$ cat src/rtl/score_keeper.sv
// Pong match sequencer and score counter: idle -> serve -> play -> point -> serve ... -> over.
// All outputs are registered, so an input pulse on edge N shows on the outputs after edge N.
module score_keeper #(
  parameter int WIN_SCORE    = 9,
  parameter int SERVE_FRAMES = 60
) (
  input  logic       clk,
  input  logic       rst_n,
  input  logic       frame_tick,
  input  logic       start,
  input  logic       goal_left,
  input  logic       goal_right,
  output logic [3:0] score1,
  output logic [3:0] score2,
  output logic       ball_reset,
  output logic       serve_dir,
  output logic       game_over,
  output logic       winner
);

  localparam int              CW        = $clog2(SERVE_FRAMES + 1);
  localparam logic [3:0]      WIN       = 4'(WIN_SCORE);
  localparam logic [CW-1:0]   LAST_TICK = CW'(SERVE_FRAMES - 1);

  typedef enum logic [1:0] {S_IDLE, S_SERVE, S_PLAY, S_OVER} state_t;

  state_t        r_state;
  logic [CW-1:0] r_cnt;
  logic [3:0]    r_s1;
  logic [3:0]    r_s2;
  logic          r_br;
  logic          r_sd;
  logic          r_go;
  logic          r_win;

  logic [3:0]    w_s1_inc;
  logic [3:0]    w_s2_inc;

  // Saturating increments keep the renderer inside its 0..9 font.
  assign w_s1_inc = (r_s1 >= WIN) ? WIN : r_s1 + 4'd1;
  assign w_s2_inc = (r_s2 >= WIN) ? WIN : r_s2 + 4'd1;

  always_ff @(posedge clk or negedge rst_n) begin
    if (!rst_n) begin
      r_state <= S_IDLE;
      r_cnt   <= '0;
      r_s1    <= 4'd0;
      r_s2    <= 4'd0;
      r_br    <= 1'b1;
      r_sd    <= 1'b0;
      r_go    <= 1'b0;
      r_win   <= 1'b0;
    end else begin
      case (r_state)
        S_IDLE: begin
          if (start) begin
            r_s1    <= 4'd0;
            r_s2    <= 4'd0;
            r_cnt   <= '0;
            r_state <= S_SERVE;
          end
        end
        S_SERVE: begin
          if (frame_tick) begin
            if (r_cnt == LAST_TICK) begin
              r_cnt   <= '0;
              r_br    <= 1'b0;
              r_state <= S_PLAY;
            end else begin
              r_cnt <= r_cnt + 1'b1;
            end
          end
        end
        S_PLAY: begin
          // A simultaneous double goal is a dead rally: re-serve without scoring.
          if (goal_left && goal_right) begin
            r_br    <= 1'b1;
            r_cnt   <= '0;
            r_state <= S_SERVE;
          end else if (goal_right) begin
            r_s1  <= w_s1_inc;
            r_sd  <= 1'b1;
            r_br  <= 1'b1;
            r_cnt <= '0;
            if (w_s1_inc == WIN) begin
              r_go    <= 1'b1;
              r_win   <= 1'b0;
              r_state <= S_OVER;
            end else begin
              r_state <= S_SERVE;
            end
          end else if (goal_left) begin
            r_s2  <= w_s2_inc;
            r_sd  <= 1'b0;
            r_br  <= 1'b1;
            r_cnt <= '0;
            if (w_s2_inc == WIN) begin
              r_go    <= 1'b1;
              r_win   <= 1'b1;
              r_state <= S_OVER;
            end else begin
              r_state <= S_SERVE;
            end
          end
        end
        S_OVER: begin
          if (start) begin
            r_s1    <= 4'd0;
            r_s2    <= 4'd0;
            r_go    <= 1'b0;
            r_sd    <= 1'b0;
            r_cnt   <= '0;
            r_state <= S_SERVE;
          end
        end
        default: r_state <= S_IDLE;
      endcase
    end
  end

  assign score1     = r_s1;
  assign score2     = r_s2;
  assign ball_reset = r_br;
  assign serve_dir  = r_sd;
  assign game_over  = r_go;
  assign winner     = r_win;

endmodule

$ cat config.mk
export PLATFORM = asap7
export DESIGN_NAME = score_keeper
export DESIGN_NICKNAME = d
export VERILOG_FILES = /design/src/rtl/score_keeper.sv
export SDC_FILE = /design/constraint.sdc
export NUM_CORES = 1
export LEC_CHECK = 0
export BUFFER_PORTS_ARGS = -buffer_cell BUFx2_ASAP7_75t_R
export CAP_MARGIN = 20
export CORE_MARGIN = 3
export CORE_UTILIZATION = 55
export CORNER = TC
export CTS_BUF_LIST = BUFx8_ASAP7_75t_R
export DETAILED_ROUTE_END_ITERATION = 8
export PLACE_DENSITY = 0.77
export SLEW_MARGIN = 20
export SYNTH_ARGS = -nofsm -noshare
export SYNTH_HDL_FRONTEND = slang
export SYNTH_SLANG_ARGS = --single-unit
$ cat constraint.sdc
# times in ps, capacitances in fF
create_clock -name clk -period 540 [get_ports clk]
set_input_delay 54 -clock clk [delete_from_list [all_inputs] [get_ports clk]]
set_output_delay 54 -clock clk [all_outputs]
set_load 5 [all_outputs]
Word-level counts from Yosys, hierarchy flattened
Cells that the tools add are included.

storage, ports and cells
  register bits after elaboration = 20
  output and inout bits = 12
  word-level logic and storage cells = 94
  input port bits = 6

cells by class
  add/subtract/negate cells = 3
  magnitude comparators = 2
  bitwise gates (word level) = 1
  muxes and demuxes = 45
  reductions and logical operators = 16
  equal/unequal tests = 19

operator list
  cell                 number
  $mux 6               6
  $mux 4               8
  $pmux 6 s3           1
  $mux 1               16
  $mux 2               8
  $pmux 4 s2           2
  $reduce_and 4->1     4
  $ne 2x2->1 const B   7
  $reduce_and 5->1     2
  $reduce_bool 2->1    5
  $ne 3x3->1 const B   3
  $add 4x1->4 const B  2
  $eq 4x4->1 const B   2
  $ge 4x4->1 const B   2
  $add 6x1->6 const B  1
  $eq 6x6->1 const B   1
  $pmux 1 s2           3
  $pmux 2 s3           1
  $reduce_and 6->1     1
  $eq 2x2->1 const B   2
  $ne 2x1->1 const B   2
  $ne 4x4->1 const B   1
  $reduce_and 3->1     1
  $eq 2x1->1 const B   1
  4 further kinds      4

Depth between registers and ports, before layout
  word-level depth = 8
  mapped depth = 5
  depth with buffers taken out = 4

Worst setup path after synthesis
Ideal clock, no wire load.

  kind = reg2reg
  start = reg r_state[1]
  end = reg r_state[1]
  arrival = 230.2 ps
  clock period less this slack = 249.1 ps
  setup time = 18.9 ps
  data required time = 521.1 ps
  stages on the path, launching flop included = 6
  path slack = 290.9 ps
  path through = DFFASRHQNx1 > INVx1 > BUFx10 > AOI211x1 > AOI211x1 > OA22x2

between the ends
  longest elaborated chain between the ends = 4
  elaborated cells on any way between the ends = 11
  those cells by class = 7 x eq/ne; 1 x mux; 3 x reduce/logical

RTL lines
  element                                               line  RTL
  start, declared                                       27    state_t r_state;
  start signal, assigned                                45    r_state <= S_IDLE;
  start signal, assigned                                60    r_state <= S_SERVE;
  start signal, assigned                                68    r_state <= S_PLAY;
  $eq 2x2->1 / $logic_not 2->1 (equally long branches)  54    case (r_state)
  $reduce_or 2->1 (no source line)                      n/a
  $ne 2x1->1 (no source line)                           n/a
  $reduce_and 4->1 (no source line)                     n/a

Several ways; a longest one is shown, not always the timed one.
A chain may end at the register's enable or synchronous reset.

Worst setup path in the final report
Ends and elaborated chain as after synthesis.

==> results.yml <==
die:
  row_count: 21
  core_um2: 33.68
  ios: 18
  start_util_pct: 58.74
  die-area_um2: 143.9
  die_h_um: 12.00
  die_w_um: 12.00
worst_setup_path:
  cp_max_fo: 11
  crit_arrival_ps: 358
  worstPathRequired_ps: 570
  r2r_slack_ps: 212
  cp-end-kind: "register"
  crit_type: "reg2reg"
  timing.rr.start: "r_state[1]"
  r2r_end: "r_state[1]"
  cp-start-kind: "register"
  r2r_cells: 4
routing:
  drt-total-wl_um: 394
  drt_iter0_drc: 31
  final_antenna_net_count: 0
  first_pass_iters: 4
  drc: 0
  num_vias: 1463
  routedWlPerCell_um: 1.775
  viasPerCell: 6.590
global_routing:
  grt.total_usage_pct: 3.221
  grt_pass1_vias: 1328
  grt_max_degree: 21
  grt_pass1_wl_um: 632
  overflow: 0
sta:
  hold_ws_ps: 19.15
  max_freq_mhz: 3046
  setup_slack_ps: 211.7
  slew_viol_final: 0
  hold_viol: 0
  period_minus_slack_ps: 328.3
  setup_violations: 0
  tightest_slew_ps: 104.6
  rsz0062_at_grt: "no"
  fin_crit_sh_pct: 60.79
  finClkSkew_ps: 1.783
  setup_tns_ps: 0
  slew_headroom_pct: 67.30
placement:
  gp_congestion: 0.4960
  portBuffers: 17
  dp_slack_ps: 215.0
  dp_hpwl_um: 306.7
layout:
  fin_util_pct: 67.53
  final_nets: 187
  drive_gt1_share_pct: 25.56
  area_delta_synth_final_pct: 14.96
  n_antenna_cell: 0
power:
  power_density_nw_per_um2: 6292
  peakVddDrop_mv: 2.626
  p_total_mw: 0.1431
  p_leak_nw: 16.14
clock_network:
  cts_root_buf: "BUFx8"
  cts_sinks: 20
  cts_resized: 0
  cts_made_buffers: 3
  post-cts-setup-buffers: 0
  hold_buffers: 0
  cts.clk_slew.worst_paths_ps: 16
  clockBufferDepth: 2
  cts_tree: "built"
  htreeDepth: 1
  clock_latency_ps: 45
yosys:
  synth-seq-cells: 20
  synthesis.area_um2: 19.79
  yosysWarnings: 1
  avgSynthCellArea_um2: 0.1328
  async_reset_ff_share_pct: 100.0
  ys_seq_area_share_pct: 38.32
  synth_ff_type: "DFFASRHQNx1"
  synth_cells: 149
  ys_types: 29
worst_hold_path:
  hold_class: "in2async"
outcome:
  status: "finished clean"
flow_run:
  cap_violations: 0
[state kept, by name (all words and copies together), names as in the netlist]
name	count
ball_reset	1
game_over	1
r_cnt	6
r_state	2
score1	4
score2	4
serve_dir	1
winner	1
[synth_stat cells, drive strengths merged, types with 2 or more instances]
master / number / area share (%)
INV: 23 / 5.1
DFFASRHQN: 20 / 38
OR3: 12 / 5.3
AND3: 10 / 4.4
BUF: 9 / 4.7
NAND2: 9 / 4.0
AND2: 8 / 3.8
AND4: 7 / 3.6
NOR2: 6 / 2.7
AO21: 5 / 2.2
OA21: 5 / 2.6
OAI21: 5 / 2.9
AO32: 4 / 2.4
AOI211: 4 / 3.5
OA211: 4 / 2.4
OR2: 4 / 2.2
OR4: 4 / 2.2
AOI221: 3 / 3.1
OR5: 2 / 1.2
[report_power, final]
group,total [mW],switching [mW],internal (mW)
Clock,0.0349,0.0152,0.0197
Sequential,0.0492,0.00913,0.0401
Combinational,0.0590,0.0357,0.0233
Total,0.143,0.0600,0.0831
[per-layer routing]
metal  share of wire, %  wire length [um]  global-route usage, %
M2                   39               152                  7.597
M3                   47               187                  5.827
M4                   12                49                  1.754
M5                  1.0                 4                 0.4938
M6                    0                 0                      0
M7                    0                 0                      0
[area by class of cell]
class	count	area, um2
fillers	183	10.94
clock inverters	1	0.07290
well taps	42	1.225
multi-input cells	96	10.22
clock buffers	3	0.5249
flip-flops and latches	20	7.582
tie cells	20	0.8748
repair buffers	17	1.239
inverters	23	1.006
[worst max path at each step]
stage | from | to | slack (ps) | cells past startpoint
after detailed placement | r_state[1] | r_state[1] | 215 | 4
final | r_state[1] | r_state[1] | 212 | 4
after global routing | r_state[1] | r_state[1] | 197 | 4
after CTS | r_state[1] | r_state[1] | 214 | 4
after global placement | r_state[1] | r_state[1] | 226 | 4
after floorplan | r_state[1] | r_state[1] | 291 | 5
[critical path: stages (launching register included)]
cell	delay, ps
DFFASRHQNx1	94
INVx1	62
AOI211x1	69
AOI211x1	52
OA22x2	34
[cells in the final DEF, fill, tap and decap left out, types with 5 or more instances in the layout]
| cell type | n |
|---|---|
| AND2x2 | 7 |
| AND3x1 | 10 |
| AND4x1 | 7 |
| AO21x1 | 5 |
| BUFx2 | 17 |
| DFFASRHQNx1 | 20 |
| INVx1 | 23 |
| NAND2x1 | 9 |
| NOR2x1 | 6 |
| OA21x2 | 5 |
| OAI21x1 | 5 |
| OR3x1 | 12 |
| TIEHIx1 | 20 |
[through the flow]
stage / cell area (um2) / std cells
floorplan: 20.62 / 168
global route: 22.74 / 222
global placement: 22.15 / 218
detailed placement: 22.15 / 218
CTS: 22.74 / 222
finish: 22.74 / 222
[cell families (layout without fill, tap and decap cells)]
| group | count (synthesis) | in the layout | synth area share (%) |
|---|---|---|---|
| AOI/OAI and AO/OA | 34 | 34 | 22.25 |
| buffers and inverters | 32 | 44 | 9.801 |
| and+or+nand+nor | 62 | 62 | 29.40 |
| other | 1 | 20 | 0.2211 |
| DFF | 20 | 20 | 38.32 |
Power figures use the tool's default switching activity.
